<file path="src/rtl/mips_pkg.sv">
// Shared types and constants for the MIPS execute stage: ALU op codes,
// funct values, ALU control decode/eval, EX state and EX/MEM record layout.
package mips_pkg;

   localparam int REG_W  = 5;
   localparam int WORD_W = 32;

   localparam logic [1:0] ALUOP_ADD   = 2'b00;
   localparam logic [1:0] ALUOP_SUB   = 2'b01;
   localparam logic [1:0] ALUOP_RTYPE = 2'b10;
   localparam logic [1:0] ALUOP_RSVD  = 2'b11;

   localparam logic [5:0] FUNCT_ADD  = 6'h20;
   localparam logic [5:0] FUNCT_SUB  = 6'h22;
   localparam logic [5:0] FUNCT_AND  = 6'h24;
   localparam logic [5:0] FUNCT_OR   = 6'h25;
   localparam logic [5:0] FUNCT_NOR  = 6'h27;
   localparam logic [5:0] FUNCT_SLT  = 6'h2A;
   localparam logic [5:0] FUNCT_MULT = 6'h18;

   typedef enum logic [2:0] {
      ALU_ADD, ALU_SUB, ALU_AND, ALU_OR, ALU_NOR, ALU_SLT, ALU_ZERO
   } alu_ctrl_e;

   typedef enum logic [1:0] {IDLE, MUL, DONE} ex_state_e;

   typedef struct packed {
      logic              valid;
      logic              branch;
      logic              jump;
      logic              memread;
      logic              memwrite;
      logic              regwrite;
      logic              memtoreg;
      logic [WORD_W-1:0] branch_target;
      logic [WORD_W-1:0] writedata;
      logic [REG_W-1:0]  write_reg;
   } ex_ctrl_t;

   typedef struct packed {
      ex_ctrl_t          ctrl;
      logic              zero;
      logic [WORD_W-1:0] result;
   } ex_mem_t;

   function automatic alu_ctrl_e alu_decode(input logic [1:0] aluop, input logic [5:0] funct);
      alu_ctrl_e ctrl;
      ctrl = ALU_ADD;
      case (aluop)
         ALUOP_SUB: ctrl = ALU_SUB;
         ALUOP_RTYPE: begin
            case (funct)
               FUNCT_ADD: ctrl = ALU_ADD;
               FUNCT_SUB: ctrl = ALU_SUB;
               FUNCT_AND: ctrl = ALU_AND;
               FUNCT_OR:  ctrl = ALU_OR;
               FUNCT_NOR: ctrl = ALU_NOR;
               FUNCT_SLT: ctrl = ALU_SLT;
               default:   ctrl = ALU_ZERO;
            endcase
         end
         default: ctrl = ALU_ADD;
      endcase
      return ctrl;
   endfunction

   function automatic logic [WORD_W-1:0] alu_eval(input alu_ctrl_e ctrl,
                                                  input logic [WORD_W-1:0] a,
                                                  input logic [WORD_W-1:0] b);
      logic [WORD_W-1:0] r;
      r = '0;
      case (ctrl)
         ALU_ADD: r = a + b;
         ALU_SUB: r = a - b;
         ALU_AND: r = a & b;
         ALU_OR:  r = a | b;
         ALU_NOR: r = ~(a | b);
         ALU_SLT: r = {{(WORD_W-1){1'b0}}, ($signed(a) < $signed(b))};
         default: r = '0;
      endcase
      return r;
   endfunction

endpackage

</file>
<file path="src/rtl/ex_mem_stage_mul_iter.sv">
// Iterative shift-add multiplier: one partial product per cycle, MUL_CYCLES
// iterations, low WORD_W bits of the product kept. abort_i cancels a run.
module mul_iter
   import mips_pkg::*;
#(
   parameter int MUL_CYCLES = 32
) (
   input  logic              clk,
   input  logic              rst,
   input  logic              start_i,
   input  logic              abort_i,
   input  logic [WORD_W-1:0] a_i,
   input  logic [WORD_W-1:0] b_i,
   output logic              last_o,
   output logic [WORD_W-1:0] product_o
);

   localparam logic [4:0] CNT_LOAD = 5'(MUL_CYCLES - 1);

   logic              running_q;
   logic [4:0]        cnt_q;
   logic [WORD_W-1:0] mcand_q, mplier_q, acc_q, acc_d;

   assign acc_d     = mplier_q[0] ? acc_q + mcand_q : acc_q;
   assign last_o    = running_q && (cnt_q == 5'd0);
   assign product_o = acc_q;

   always_ff @(posedge clk) begin
      if (rst) begin
         running_q <= 1'b0;
         cnt_q     <= '0;
         mcand_q   <= '0;
         mplier_q  <= '0;
         acc_q     <= '0;
      end else if (abort_i) begin
         running_q <= 1'b0;
         cnt_q     <= '0;
      end else if (start_i) begin
         running_q <= 1'b1;
         cnt_q     <= CNT_LOAD;
         mcand_q   <= a_i;
         mplier_q  <= b_i;
         acc_q     <= '0;
      end else if (running_q) begin
         acc_q    <= acc_d;
         mcand_q  <= mcand_q << 1;
         mplier_q <= mplier_q >> 1;
         if (cnt_q == 5'd0) running_q <= 1'b0;
         else               cnt_q     <= cnt_q - 5'd1;
      end
   end

endmodule

</file>
<file path="src/rtl/ex_mem_stage.sv">
// Execute stage + EX/MEM register: ALU, branch target, dest select, iterative mult.
// Optional operand forwarding from EX/MEM and MEM/WB when FORWARD_EN is defined.
//
// state | meaning
// IDLE  | single-cycle ops flow straight into EX/MEM
// MUL   | multiplier iterating, upstream held
// DONE  | product ready, waiting for stall_in to drop
module ex_mem_stage
   import mips_pkg::*;
#(
   parameter int MUL_CYCLES = 32
) (
   input  logic              clk,
   input  logic              rst,
   input  logic              in_valid,
   input  logic              branch_in,
   input  logic              jump_in,
   input  logic              alusrc_in,
   input  logic              memread_in,
   input  logic              memwrite_in,
   input  logic              regwrite_in,
   input  logic              regdst_in,
   input  logic              memtoreg_in,
   input  logic [1:0]        aluop_in,
   input  logic [WORD_W-1:0] npc_in,
   input  logic [WORD_W-1:0] readdata1_in,
   input  logic [WORD_W-1:0] readdata2_in,
   input  logic [WORD_W-1:0] sigext_in,
   input  logic [REG_W-1:0]  rt_in,
   input  logic [REG_W-1:0]  rd_in,
   input  logic              stall_in,
   input  logic              flush_in,
`ifdef FORWARD_EN
   input  logic [REG_W-1:0]  rs_in,
   input  logic              exmem_regwrite,
   input  logic [REG_W-1:0]  exmem_rd,
   input  logic [WORD_W-1:0] exmem_result,
   input  logic              memwb_regwrite,
   input  logic [REG_W-1:0]  memwb_rd,
   input  logic [WORD_W-1:0] memwb_data,
`endif
   output logic              ex_busy,
   output logic              valid_out,
   output logic              branch_out,
   output logic              jump_out,
   output logic              memread_out,
   output logic              memwrite_out,
   output logic              regwrite_out,
   output logic              memtoreg_out,
   output logic              zero_out,
   output logic [WORD_W-1:0] branch_target_out,
   output logic [WORD_W-1:0] alu_result_out,
   output logic [WORD_W-1:0] writedata_out,
   output logic [REG_W-1:0]  write_reg_out
);

   ex_state_e         state_q;
   ex_mem_t           exmem_q, ex_now, done_entry;
   ex_ctrl_t          pend_q;
   logic [WORD_W-1:0] rs_val, rt_val, op_a, op_b, alu_res, mul_product;
   logic              is_mult, mul_start, mul_last;

`ifdef FORWARD_EN
   function automatic logic [WORD_W-1:0] fwd(input logic [REG_W-1:0] src,
                                             input logic [WORD_W-1:0] regval);
      logic [WORD_W-1:0] v;
      v = regval;
      if (memwb_regwrite && memwb_rd != '0 && memwb_rd == src) v = memwb_data;
      if (exmem_regwrite && exmem_rd != '0 && exmem_rd == src) v = exmem_result;
      return v;
   endfunction

   always_comb begin
      rs_val = fwd(rs_in, readdata1_in);
      rt_val = fwd(rt_in, readdata2_in);
   end
`else
   always_comb begin
      rs_val = readdata1_in;
      rt_val = readdata2_in;
   end
`endif

   always_comb begin
      op_a    = rs_val;
      op_b    = alusrc_in ? sigext_in : rt_val;
      alu_res = alu_eval(alu_decode(aluop_in, sigext_in[5:0]), op_a, op_b);
      is_mult = (aluop_in == ALUOP_RTYPE) && (sigext_in[5:0] == FUNCT_MULT);

      ex_now                    = '0;
      ex_now.ctrl.valid         = 1'b1;
      ex_now.ctrl.branch        = branch_in;
      ex_now.ctrl.jump          = jump_in;
      ex_now.ctrl.memread       = memread_in;
      ex_now.ctrl.memwrite      = memwrite_in;
      ex_now.ctrl.regwrite      = regwrite_in;
      ex_now.ctrl.memtoreg      = memtoreg_in;
      ex_now.ctrl.branch_target = npc_in + {sigext_in[WORD_W-3:0], 2'b00};
      ex_now.ctrl.writedata     = rt_val;
      ex_now.ctrl.write_reg     = regdst_in ? rd_in : rt_in;
      ex_now.zero               = (alu_res == '0);
      ex_now.result             = alu_res;

      done_entry        = '0;
      done_entry.ctrl   = pend_q;
      done_entry.zero   = (mul_product == '0);
      done_entry.result = mul_product;
   end

   // Upstream only advances ID/EX on a cycle with ex_busy low, so a mult is
   // accepted only then; otherwise it would be presented again.
   assign mul_start = (state_q == IDLE) && in_valid && is_mult && !flush_in && !stall_in;
   assign ex_busy   = (state_q != IDLE) || stall_in;

   mul_iter #(.MUL_CYCLES(MUL_CYCLES)) u_mul (
      .clk       (clk),
      .rst       (rst),
      .start_i   (mul_start),
      .abort_i   (flush_in),
      .a_i       (op_a),
      .b_i       (op_b),
      .last_o    (mul_last),
      .product_o (mul_product)
   );

   always_ff @(posedge clk) begin
      if (rst) begin
         state_q <= IDLE;
         exmem_q <= '0;
         pend_q  <= '0;
      end else if (flush_in) begin
         state_q <= IDLE;
         exmem_q <= '0;
      end else begin
         case (state_q)
            IDLE: begin
               if (!stall_in) begin
                  if (mul_start) begin
                     state_q <= MUL;
                     pend_q  <= ex_now.ctrl;
                     exmem_q <= '0;
                  end else if (in_valid) begin
                     exmem_q <= ex_now;
                  end else begin
                     exmem_q <= '0;
                  end
               end
            end
            MUL: begin
               // Bubbles go downstream so the last result is not consumed twice.
               if (mul_last) state_q <= DONE;
               if (!stall_in) exmem_q <= '0;
            end
            DONE: begin
               if (!stall_in) begin
                  exmem_q <= done_entry;
                  state_q <= IDLE;
               end
            end
            default: state_q <= IDLE;
         endcase
      end
   end

   assign valid_out         = exmem_q.ctrl.valid;
   assign branch_out        = exmem_q.ctrl.branch;
   assign jump_out          = exmem_q.ctrl.jump;
   assign memread_out       = exmem_q.ctrl.memread;
   assign memwrite_out      = exmem_q.ctrl.memwrite;
   assign regwrite_out      = exmem_q.ctrl.regwrite;
   assign memtoreg_out      = exmem_q.ctrl.memtoreg;
   assign branch_target_out = exmem_q.ctrl.branch_target;
   assign writedata_out     = exmem_q.ctrl.writedata;
   assign write_reg_out     = exmem_q.ctrl.write_reg;
   assign zero_out          = exmem_q.zero;
   assign alu_result_out    = exmem_q.result;

endmodule

</file>
<file path="config.mk">
export PLATFORM = asap7
export DESIGN_NAME = ex_mem_stage
export DESIGN_NICKNAME = d
export VERILOG_FILES = /design/src/rtl/mips_pkg.sv /design/src/rtl/ex_mem_stage_mul_iter.sv /design/src/rtl/ex_mem_stage.sv
export SDC_FILE = /design/constraint.sdc
export NUM_CORES = 1
export LEC_CHECK = 0
export BUFFER_PORTS_ARGS = -buffer_cell BUFx3_ASAP7_75t_R
export CORE_MARGIN = 1
export CORE_UTILIZATION = 65
export CORNER = TC
export DETAILED_ROUTE_END_ITERATION = 6
export PLACE_DENSITY_LB_ADDON = 0.12
export SLEW_MARGIN = 40
export SYNTH_ARGS = -nofsm -noshare
export SYNTH_HDL_FRONTEND = slang
export SYNTH_HIERARCHICAL = 1
export SYNTH_MINIMUM_KEEP_SIZE = 0
export SYNTH_SLANG_ARGS = --single-unit
</file>
<file path="constraint.sdc">
# times in ps, capacitances in fF
create_clock -name clk -period 1310 [get_ports clk]
set_input_delay 262 -clock clk [delete_from_list [all_inputs] [get_ports clk]]
set_output_delay 262 -clock clk [all_outputs]
set_load 2 [all_outputs]
</file>
# Yosys cells after proc, flatten, opt, wreduce, memory -nomap -nowiden
# Cells that the tools add are included.
# totals
output_inout_bits	110
word_cells	115
ff_bits	289
# op_classes
mux	29
bitwise_logic	5
n_lt_le_gt_ge	1
add_sub_neg	5
reduce_logical	25
n_eq_ne	22
# ops
operator	count
$mux W109	5
$pmux W109 S3	1
$mux W32	8
$pmux W32 S6	1
$add A32 B32 Y32	3
$logic_not A32 Y1	2
$eq A6 B6 Y1 const B	6
$and A32 B32 Y32	1
$lt A32 B32 Y1	1
$not A32 Y32	1
$or A32 B32 Y32	1
$sub A32 B32 Y32	1
$mux W5	4
$pmux W3 S6	1
$ne A2 B2 Y1 const B	6
$reduce_and A4 Y1	3
$mux W2	4
$eq A3 B2 Y1 const B	2
$eq A3 B3 Y1 const B	2
$eq A6 B5 Y1 const B	1
$logic_and A1 B1 Y1	6
$pmux W2 S3	1
$pmux W3 S2	1
$reduce_bool A2 Y1	3
15 further kinds	22

# Depth between registers and ports, before layout
# Gate-level depths: netlist of run 1.
# depth
depth_word	10
depth_mapped	18

# Cells and area by module
# The synthesis of run 1 kept the hierarchy.
# by_module_without_submodules
mod	cells_per_inst	area_per_inst_um2	instances
ex_mem_stage	1919	228.760	1
mul_iter	864	112.456	1

# Least setup slack after synthesis of run 1
# OpenSTA, ideal clock, no wires.
# synth_path
path_type	in2reg
startpoint	input port alusrc_in
endpoint	register exmem_q (netlist bit zero_out)
path_buffers	1
setup_slack_ps	497.6
path_stages	18
required_ps	1288.5
t_arrival_ps	790.9
setup_ps	21.5
cell_sequence	BUFx6f AND2x2 AOI21x1 INVx2 AND2x2 FAx1 MAJx2 MAJx2 AO21x1 AOI221x1 OAI21x1 XNOR2x2 AO21x1 AO21x1 OR5x1 OR5x1 OR4x1 AOI221x1
# synth_via
elab_chain_cells	9
word_cells_on_any_way	13
classes_between	2 x add/sub; 1 x order compare; 6 x mux; 3 x bitwise; 1 x reduce/logical
# synth_rtl
element	line_no	rtl
from (decl)	ex_mem_stage.sv:18	input logic alusrc_in,
$mux W32 *	ex_mem_stage.sv:86	op_b = alusrc_in ? sigext_in : rt_val;
named net op_b[0]	ex_mem_stage.sv:60	logic [WORD_W-1:0] rs_val, rt_val, op_a, op_b, alu_res, mul_product;
branches (longest 2 deep; another with $sub A32 B32 Y32)	-	
$pmux W32 S6 *	mips_pkg.sv:72	case (ctrl)
$logic_not A32 Y1 *	ex_mem_stage.sv:101	ex_now.zero = (alu_res == '0);
$mux W109 *	ex_mem_stage.sv:142	end else if (in_valid) begin
$mux W109 *	ex_mem_stage.sv:138	if (mul_start) begin
$mux W109 *	ex_mem_stage.sv:137	if (!stall_in) begin
$pmux W109 S3 *	ex_mem_stage.sv:135	case (state_q)
to (signal assigned)	ex_mem_stage.sv:143	exmem_q <= ex_now;
to (signal assigned)	ex_mem_stage.sv:156	exmem_q <= done_entry;
to (decl)	ex_mem_stage.sv:58	ex_mem_t exmem_q, ex_now, done_entry;
# Mark *: on every way through the listed nets, which the timed path passes. The select of a mux whose other input is x is not followed.
# A chain may end at the register's enable or synchronous reset.

# Final worst setup path of run 1
# Ends and elaborated chain as after synthesis.

==> results.json, run 1 <==
{
  "status": "finished clean",
  "clock_sinks": 289,
  "crit_type": "primary input to flip-flop",
  "cp_slowest_cell": "INVx2",
  "final-seq-area_sq_um": 84.27,
  "setup.worst_path.end_class": "flip-flop",
  "hpwl_mm": 7.118,
  "cp-endpoint": "zero_out$_SDFFE_PP0P_",
  "vias": 28330,
  "slew_viol_final": 0,
  "synth_nets": 2941,
  "cp_common_cell": "AO21x1",
  "path_cells": "BUFx3, INVx2, AOI21x1, INVx2, AND2x2, FAx1, MAJx2, MAJx2, AO21x1, AOI221x1, OAI21x1, XNOR2x2, AO21x1, AO21x1, OR5x1, OR5x1, OR4x1, AOI221x1",
  "p_sw_share_pct": 30.27,
  "synth_compound_area_share_pct": 32.83,
  "setup_tns_ps": 0,
  "cp_max_fo": 47,
  "grt_usage_pct": 17.37,
  "worstMarginPinSlew_ps": 184.0,
  "power.leakage_nw": 353.0,
  "initial_core_util_pct": 65.86,
  "first_global_vias": 23960,
  "post_cts.repair.setup_buffers": 0,
  "drt-initial-drc-count": 1036,
  "fp.dieH_um": 24.91,
  "synth_top_cell_by_area": "DFFHQNx1",
  "synth.most_common_cell": "INVx1",
  "synth.area.top_cells": "DFFHQNx1, OA211x2, NAND2x1",
  "switchingPower_w": 0.0002144,
  "drc": 0,
  "worst_hold_slack_ps": 54.26,
  "firstDrtPassIters": 7,
  "post-place-cells": 3033,
  "cp_data_required_time_ps": 1382,
  "routed-wl-m3_mm": 4.335,
  "holdCritPathClass": "flip-flop to flip-flop",
  "drive_above_1_share_pct": 44.16,
  "finClkSkew_ps": 10.36,
  "fin_crit_sh_pct": 68.61,
  "ys.flop_type": "DFFHQNx1",
  "yosysSeqAreaShare_pct": 24.70,
  "core-area_sq_um": 518.1,
  "clk_latency_ps": 91,
  "top_layer": "M7",
  "synth_fa_ha_area_share_pct": 5.029,
  "avgViaCountPerCell": 9.177,
  "fmax_mhz": 1113,
  "p_seq_share_pct": 38.0,
  "place_ws_ps": 333.5,
  "yosysWarningCount": 33,
  "synth_comb_area_leader": "compound AO/OA/AOI/OAI gates",
  "cts_hold_buffers": 0,
  "pwr-share-clk_pct": 31.8,
  "htreeDepth": 1,
  "io_pins": 263,
  "num_antenna_cells": 0,
  "r2r_slack_ps": 647,
  "grt_max_degree": 115,
  "fin_nets": 3065,
  "maxSlewHeadroom_pct": 42.51,
  "crit_start": "alusrc_in",
  "critPathMaxStageDelay_ps": 75,
  "r2r-start": "state_q[1]$_SDFFE_PP0P_",
  "stdcell_count": 3087,
  "syn-cell-area_sq_um": 341.2,
  "r2r-end": "u_mul/product_o[18]$_SDFFE_PP0P_",
  "drtAntennaViolNets": 0,
  "clockRootBuffer": "BUFx8",
  "synthSimpleGateAreaFrac_pct": 19.00,
  "netlist_instances": 2783,
  "worstRegToRegCells": 13,
  "p_per_area_nw_per_um2": 1910,
  "cp.arrival_ps": 971,
  "routabilityCongestion": 0.6602,
  "hold_viol_final": 0,
  "fillCellCount": 2668,
  "grt_overflow": 0,
  "synthXorXnorAreaFrac_pct": 9.405,
  "finalWorstSetupSlack_ps": 411.2,
  "wl_m2_mm": 3.154,
  "dieWidth_um": 24.91,
  "cts_tree": "done",
  "setup_viol": 0,
  "cts_buffers": 18,
  "routed_wl_mm": 9.353,
  "rows": 84,
  "ir_drop_mv": 1.354,
  "m4_length_mm": 1.482,
  "clock_path_buffers": 3,
  "areaGrowthSynthToFinish_pct": 8.700,
  "netlist.area_leader.share_pct": 24.70,
  "clk_pin_slew_ps": 19,
  "internal_power_w": 0.0004936,
  "post_cts_resized": 0,
  "period_minus_slack_ps": 898.8,
  "die_area_sq_um": 620.6,
  "pwr-share-comb_pct": 30.2,
  "routedWlPerCell_um": 3.030,
  "rsz0062_at_grt": "false",
  "start_kind": "primary input",
  "synth_commonest_cells": "INVx1, DFFHQNx1, OA211x2",
  "synth.distinct_cells": 53,
  "grt_pass1_wl_mm": 13.66,
  "ys_ff_latch": 289,
  "syn_avg_cell_area_sq_um": 0.1226,
  "fin_util_pct": 71.59,
  "port_buffers": 262,
  "multi_input_area_sq_um": 226.1,
  "drv_cap": 0,
  "ys_async_sr_fraction_pct": 0
}
[layer usage]
layer | vias to the layer above | track usage, %
M1 | 10120 | -
M2 | 15190 | 41.10
M3 | 2654 | 33.79
M4 | 364 | 5.758
M5 | 8 | 4.229
M6 | 2 | 0
M7 | - | 0.05432
[worst max-delay path: cells and delay by family]
kind	cells	cell delay [ps]
AOI/OAI and AO/OA	7	218
xor gates and xnor gates	1	43
adders and majority gates	3	103
buffers and inverters	3	156
and+or+nand+nor	4	172
[placed cells by master, fill, tap and decap left out, drive strengths merged, types with 44 or more instances in the layout]
| master | count |
|---|---|
| AND2 | 179 |
| OA21 | 77 |
| DFFHQN | 289 |
| AO21 | 178 |
| XOR2 | 76 |
| BUF | 331 |
| AND3 | 61 |
| OA211 | 273 |
| AOI211 | 73 |
| AOI21 | 51 |
| MAJ | 123 |
| INV | 339 |
| NAND2 | 227 |
| OR3 | 44 |
| OR2 | 56 |
| NOR2 | 68 |
| AO221 | 135 |
| XNOR2 | 123 |
[cells by family (layout without fill, tap and decap cells)]
family / count (synthesis) / count (layout)
flops: 289 / 289
simple gates: 718 / 718
buf+inv: 536 / 672
compound gates: 913 / 913
fa+ha+maj: 128 / 128
xor+xnor: 199 / 199
[sequential cells by signal, summed over array words and instances, names as in the netlist]
register	cells
done_entry	76
alu_result_out	32
branch_target_out	32
u_mul/mcand_q	32
u_mul/mplier_q	32
u_mul/product_o	32
writedata_out	32
u_mul/cnt_q	5
write_reg_out	5
state_q	2
branch_out	1
jump_out	1
memread_out	1
memtoreg_out	1
memwrite_out	1
regwrite_out	1
u_mul/running_q	1
valid_out	1
zero_out	1
[how the worst min path moves through the flow]
| stage | startpoint | end | slack (ps) | depth (start not counted) |
|---|---|---|---|---|
| 4_1_cts | done_entry[108]$_SDFFE_PP0P_ | done_entry[108]$_SDFFE_PP0P_ | 54 | 1 |
| 3_3_place_gp | done_entry[108]$_SDFFE_PP0P_ | done_entry[108]$_SDFFE_PP0P_ | 53 | 1 |
| 3_5_place_dp | done_entry[108]$_SDFFE_PP0P_ | done_entry[108]$_SDFFE_PP0P_ | 54 | 1 |
| 5_1_grt | done_entry[108]$_SDFFE_PP0P_ | done_entry[108]$_SDFFE_PP0P_ | 57 | 1 |
| 6_report | done_entry[108]$_SDFFE_PP0P_ | done_entry[108]$_SDFFE_PP0P_ | 54 | 1 |
| 2_1_floorplan | done_entry[108]$_SDFFE_PP0P_ | done_entry[108]$_SDFFE_PP0P_ | 51 | 1 |
[per-stage QoR]
stage           power, W  area [sq um]
2_1_floorplan  0.0004442         341.2
3_3_place_gp   0.0004835         354.4
3_5_place_dp   0.0004866         356.3
4_1_cts        0.0007021         364.7
5_1_grt        0.0007196         370.9
6_report       0.0007084         370.9
[cell type report]
type	instances	area share (%)
sequential	289	22.72
tap	168	1.321
timing repair buffer	306	8.707
clock buffer	25	1.958
multi-input combinational	1958	60.97
inverter	334	4.014
clock inverter	7	0.3145
[power by group through the flow]
stage | clock network, W | logic, W | registers [W]
after floorplan | 0 | 0.000167 | 0.000278
after global placement | 0 | 0.000205 | 0.000278
after detailed placement | 0 | 0.000208 | 0.000278
after CTS | 0.000224 | 0.000209 | 0.000270
after global routing | 0.000232 | 0.000219 | 0.000269
final | 0.000225 | 0.000214 | 0.000269
(Power assumes the default switching activity.)
==> run 2, diff against run 1 <==
Settings changed: CORE_UTILIZATION 65 to 61.
Clock period 1310 ps to 886 ps, I/O delays scaled along.
==> results.json, run 2 (synthesis results as in run 1) <==
{
  "maxSlewHeadroom_pct": 42.78,
  "fin_nets": 3063,
  "grt_max_degree": 80,
  "avgViaCountPerCell": 9.100,
  "drive_above_1_share_pct": 44.12,
  "drv_cap": 0,
  "first_global_vias": 24000,
  "post_cts_resized": 0,
  "io_pins": 263,
  "cp.arrival_ps": 785,
  "post-place-cells": 3047,
  "fillCellCount": 2955,
  "clk_pin_slew_ps": 18,
  "worstMarginPinSlew_ps": 183.1,
  "num_antenna_cells": 0,
  "start_kind": "primary input",
  "internal_power_w": 0.0007126,
  "final_cell_mix": "INVx1, DFFHQNx1, BUFx3, OA211x2, NAND2x1",
  "firstDrtPassIters": 5,
  "critPathMaxStageDelay_ps": 49,
  "routabilityCongestion": 0.6533,
  "clk_latency_ps": 93,
  "stdcell_count": 3091,
  "setup_viol": 0,
  "routed_wl_mm": 9.544,
  "grt_usage_pct": 16.53,
  "post_cts.repair.setup_buffers": 0,
  "worst_hold_slack_ps": 54.60,
  "final_common_cell": "INVx1",
  "clock_sinks": 289,
  "p_sw_share_pct": 30.32,
  "p_per_area_nw_per_um2": 2780,
  "clockRootBuffer": "BUFx8",
  "setup_tns_ps": 0,
  "crit_buf_inv": 2,
  "cts_tree": "done",
  "rows": 87,
  "crit_type": "primary input to flip-flop",
  "initial_core_util_pct": 61.56,
  "critical-path-top-delay-family": "simple AND/OR/NAND/NOR gates",
  "grt_overflow": 0,
  "switchingPower_w": 0.0003102,
  "pwr-share-comb_pct": 30.8,
  "cp_slowest_cell": "OR5x1",
  "cts_buffers": 18,
  "dieWidth_um": 25.65,
  "fmax_mhz": 1401,
  "clock_path_buffers": 3,
  "fp.dieH_um": 25.65,
  "holdCritPathClass": "flip-flop to flip-flop",
  "vias": 28130,
  "htreeDepth": 1,
  "status": "finished clean",
  "pwr-share-clk_pct": 30.3,
  "fin_crit_sh_pct": 80.59,
  "setup.worst_path.end_class": "flip-flop",
  "p_seq_share_pct": 38.9,
  "slew_viol_final": 0,
  "hpwl_mm": 7.354,
  "power.leakage_nw": 346.7,
  "ir_drop_mv": 1.714,
  "port_buffers": 262,
  "hold_viol_final": 0,
  "die_area_sq_um": 658.0,
  "drc": 0,
  "grt_pass1_wl_mm": 13.91,
  "cp_max_fo": 19,
  "finClkSkew_ps": 11.81,
  "cts_hold_buffers": 0,
  "core-area_sq_um": 554.3,
  "cp_common_cell": "AO21x1",
  "drtAntennaViolNets": 0,
  "path_cells": "BUFx3, AND2x2, AOI21x1, INVx2, AND2x2, FAx1, MAJx2, MAJx2, AO21x1, AOI221x1, OAI21x1, XNOR2x2, AO21x1, AO21x1, OR5x1, OR5x1, OR4x1, AOI221x1",
  "rsz0062_at_grt": "false",
  "routedWlPerCell_um": 3.088,
  "cp_data_required_time_ps": 957,
  "largest_reg_flops": 76,
  "drt-initial-drc-count": 823,
  "period_minus_slack_ps": 714.0,
  "areaGrowthSynthToFinish_pct": 7.862
}
-- run 2: path summary, 6_finish.rpt --
path	slack [ps]	endpoint	from	cells after the start
setup / recovery	172	zero_out$_SDFFE_PP0P_	alusrc_in	18
hold / removal	55	done_entry[108]$_SDFFE_PP0P_	done_entry[108]$_SDFFE_PP0P_	1
setup reg to reg	320	u_mul/product_o[18]$_SDFFE_PP0P_	state_q[1]$_SDFFE_PP0P_	11
hold reg to reg	55	done_entry[108]$_SDFFE_PP0P_	done_entry[108]$_SDFFE_PP0P_	1
-- run 2: power groups by stage --
stage               Sequential (W)  Combinational, W  Clock, W
floorplan                 0.000410          0.000246         0
global placement          0.000411          0.000305         0
detailed placement        0.000412          0.000309         0
CTS                       0.000399          0.000309  0.000310
global route              0.000397          0.000323  0.000321
finish                    0.000398          0.000316  0.000310
-- run 2: through the flow --
step	setup slack (ps)	utilization (%)	total power, W	cell area, sq um
CTS	187.6	65.75	0.001018	364.5
global route	167.3	66.40	0.001042	368.0
finish	172.0	66.40	0.001023	368.0
detailed placement	94.76	64.43	0.0007201	357.2
floorplan	158.4	-	0.0006566	341.2
global placement	106.5	64.10	0.0007161	355.3
-- run 2: area by class of cell --
class	instances	area (sq um)	area share (%)
clock buffer	25	6.721	1.826
multi-input combinational	1958	226.1	61.44
timing repair buffer	304	30.36	8.248
tap	174	5.074	1.379
clock inverter	7	0.6124	0.1664
inverter	334	14.89	4.045
sequential	289	84.27	22.90
-- run 2: layer usage --
metal	track usage (%)	wire, um	vias up
M1	-	-	10110
M2	38.66	3266	15180
M3	32.26	4424	2514
M4	5.968	1483	323
M5	3.790	367	2
M6	0	3	0
M7	0	0	-
==> run 3, diff against run 2 <==
Clock period 886 ps to 680 ps, I/O delays scaled along.
==> results.json, run 3 (synthesis results as in run 1) <==
{
  "status": "finished clean",
  "hpwl_mm": 7.426,
  "rsz0062_at_grt": "false",
  "setup_viol": 0,
  "fp.dieH_um": 25.65,
  "stdcell_count": 3176,
  "ir_drop_mv": 1.993,
  "htreeDepth": 1,
  "port_buffers": 262,
  "r2r_slack_ps": 137,
  "drc": 0,
  "avgViaCountPerCell": 8.986,
  "final_common_cell": "BUFx3",
  "clk_latency_ps": 92,
  "final_area_sq_um": 375.4,
  "min_delay_path_depth": 1,
  "pwr-share-comb_pct": 31.9,
  "placed_area_sq_um": 365.2,
  "rows": 87,
  "cts_buffers": 18,
  "worst_hold_slack_ps": 55.34,
  "finalWorstSetupSlack_ps": 70.24,
  "hold_viol_final": 0,
  "maxSlewHeadroom_pct": 42.96,
  "clock_path_buffers": 3,
  "worstMarginPinSlew_ps": 182.5,
  "place_ws_ps": -7.741,
  "slew_viol_final": 0,
  "clk_pin_slew_ps": 19,
  "hold_start": "done_entry[108]$_SDFFE_PP0P_",
  "num_antenna_cells": 0,
  "post_cts.repair.setup_buffers": 0,
  "switchingPower_w": 0.0004186,
  "min_to": "done_entry[108]$_SDFFE_PP0P_",
  "critPathMaxStageDelay_ps": 54,
  "total_power_w": 0.001376,
  "routabilityCongestion": 0.6438,
  "final_cell_mix": "BUFx3, INVx1, DFFHQNx1, OA211x2, NAND2x1",
  "fmax_mhz": 1640,
  "period_minus_slack_ps": 609.8,
  "cp_common_cell": "OR5x1",
  "post_cts_resized": 0,
  "routedWlPerCell_um": 3.033,
  "drive_above_1_share_pct": 45.77,
  "grt_overflow": 0,
  "power.leakage_nw": 352.5,
  "routed_wl_mm": 9.633,
  "r2r-end": "u_mul/product_o[18]$_SDFFE_PP0P_",
  "die_area_sq_um": 658.0,
  "internal_power_w": 0.0009572,
  "path_cells": "BUFx3, AND2x2, AOI21x1, INVx2, AND2x2, FAx1, MAJx2, MAJx2, AO21x2, BUFx3, AO221x1, OA21x2, AO221x1, OR5x1, OR5x1, OR5x1, OR4x1, AOI221x1",
  "drtAntennaViolNets": 0,
  "fin_crit_sh_pct": 89.67,
  "cp_max_fo": 5,
  "drt-initial-drc-count": 890,
  "io_pins": 263,
  "finClkSkew_ps": 8.473,
  "worstRegToRegCells": 10,
  "initial_core_util_pct": 61.56,
  "p_seq_share_pct": 37.7,
  "grt_pass1_wl_mm": 14.15,
  "p_sw_share_pct": 30.42,
  "crit_start": "alusrc_in",
  "vias": 28540,
  "grt_max_degree": 132,
  "grt_usage_pct": 16.77,
  "start_kind": "primary input",
  "clockRootBuffer": "BUFx8",
  "holdCritPathClass": "flip-flop to flip-flop",
  "firstDrtPassIters": 5,
  "cts_hold_buffers": 0,
  "post-place-cells": 3137,
  "drv_cap": 0,
  "dieWidth_um": 25.65,
  "clock_sinks": 289,
  "core-area_sq_um": 554.3,
  "setup.worst_path.end_class": "flip-flop",
  "first_global_vias": 24610,
  "p_per_area_nw_per_um2": 3666,
  "fin_nets": 3148,
  "cts_tree": "done",
  "cp_data_required_time_ps": 752,
  "crit_type": "primary input to flip-flop",
  "pwr-share-clk_pct": 30.4,
  "r2r-start": "state_q[1]$_SDFFE_PP0P_",
  "largest_reg_flops": 76,
  "cp.arrival_ps": 681,
  "cp_slowest_cell": "OR5x1",
  "areaGrowthSynthToFinish_pct": 10.01
}
[run 3: worst max-delay path by stage]
stage,cells past startpoint,to
final,18,zero_out$_SDFFE_PP0P_
after detailed placement,18,zero_out$_SDFFE_PP0P_
after global placement,18,zero_out$_SDFFE_PP0P_
after floorplan,18,zero_out$_SDFFE_PP0P_
after global routing,18,zero_out$_SDFFE_PP0P_
after CTS,18,zero_out$_SDFFE_PP0P_
[run 3: routing by layer]
metal / vias to the layer above / track usage (%) / wire length [um]
M7: - / 0 / 0
M5: 5 / 3.530 / 318
M3: 2388 / 32.81 / 4501
M1: 10280 / - / -
M2: 15590 / 39.71 / 3391
M6: 0 / 0 / 0
M4: 280 / 5.689 / 1421
[run 3: power groups by stage]
stage / logic [W] / registers [W] / clock network (W)
after detailed placement: 0.000430 / 0.000536 / 0
after CTS: 0.000431 / 0.000520 / 0.000415
final: 0.000439 / 0.000519 / 0.000419
after global placement: 0.000426 / 0.000536 / 0
after floorplan: 0.000321 / 0.000535 / 0
after global routing: 0.000450 / 0.000518 / 0.000430
[run 3: final cells by class]
type | instances | area (sq um)
Tap cell | 174 | 5.074
Multi-Input combinational cell | 1958 | 226.2
Fill cell | 2953 | 178.9
Clock buffer | 25 | 6.911
Sequential cell | 289 | 84.27
Inverter | 334 | 14.89
Clock inverter | 7 | 1.385
Timing Repair Buffer | 389 | 36.70
[run 3: critical path: cells and delay by family]
kind,cells,cell delay [ps]
compound gates,6,146
fa+ha+maj,3,102
buf+inv,3,56
simple gates,6,237
[run 3: stage by stage]
step	util [%]	TNS, ps
floorplan	-	0
global placement	65.64	-2.016
detailed placement	65.88	-7.741
CTS	67.37	0
global route	67.72	0
finish	67.72	0
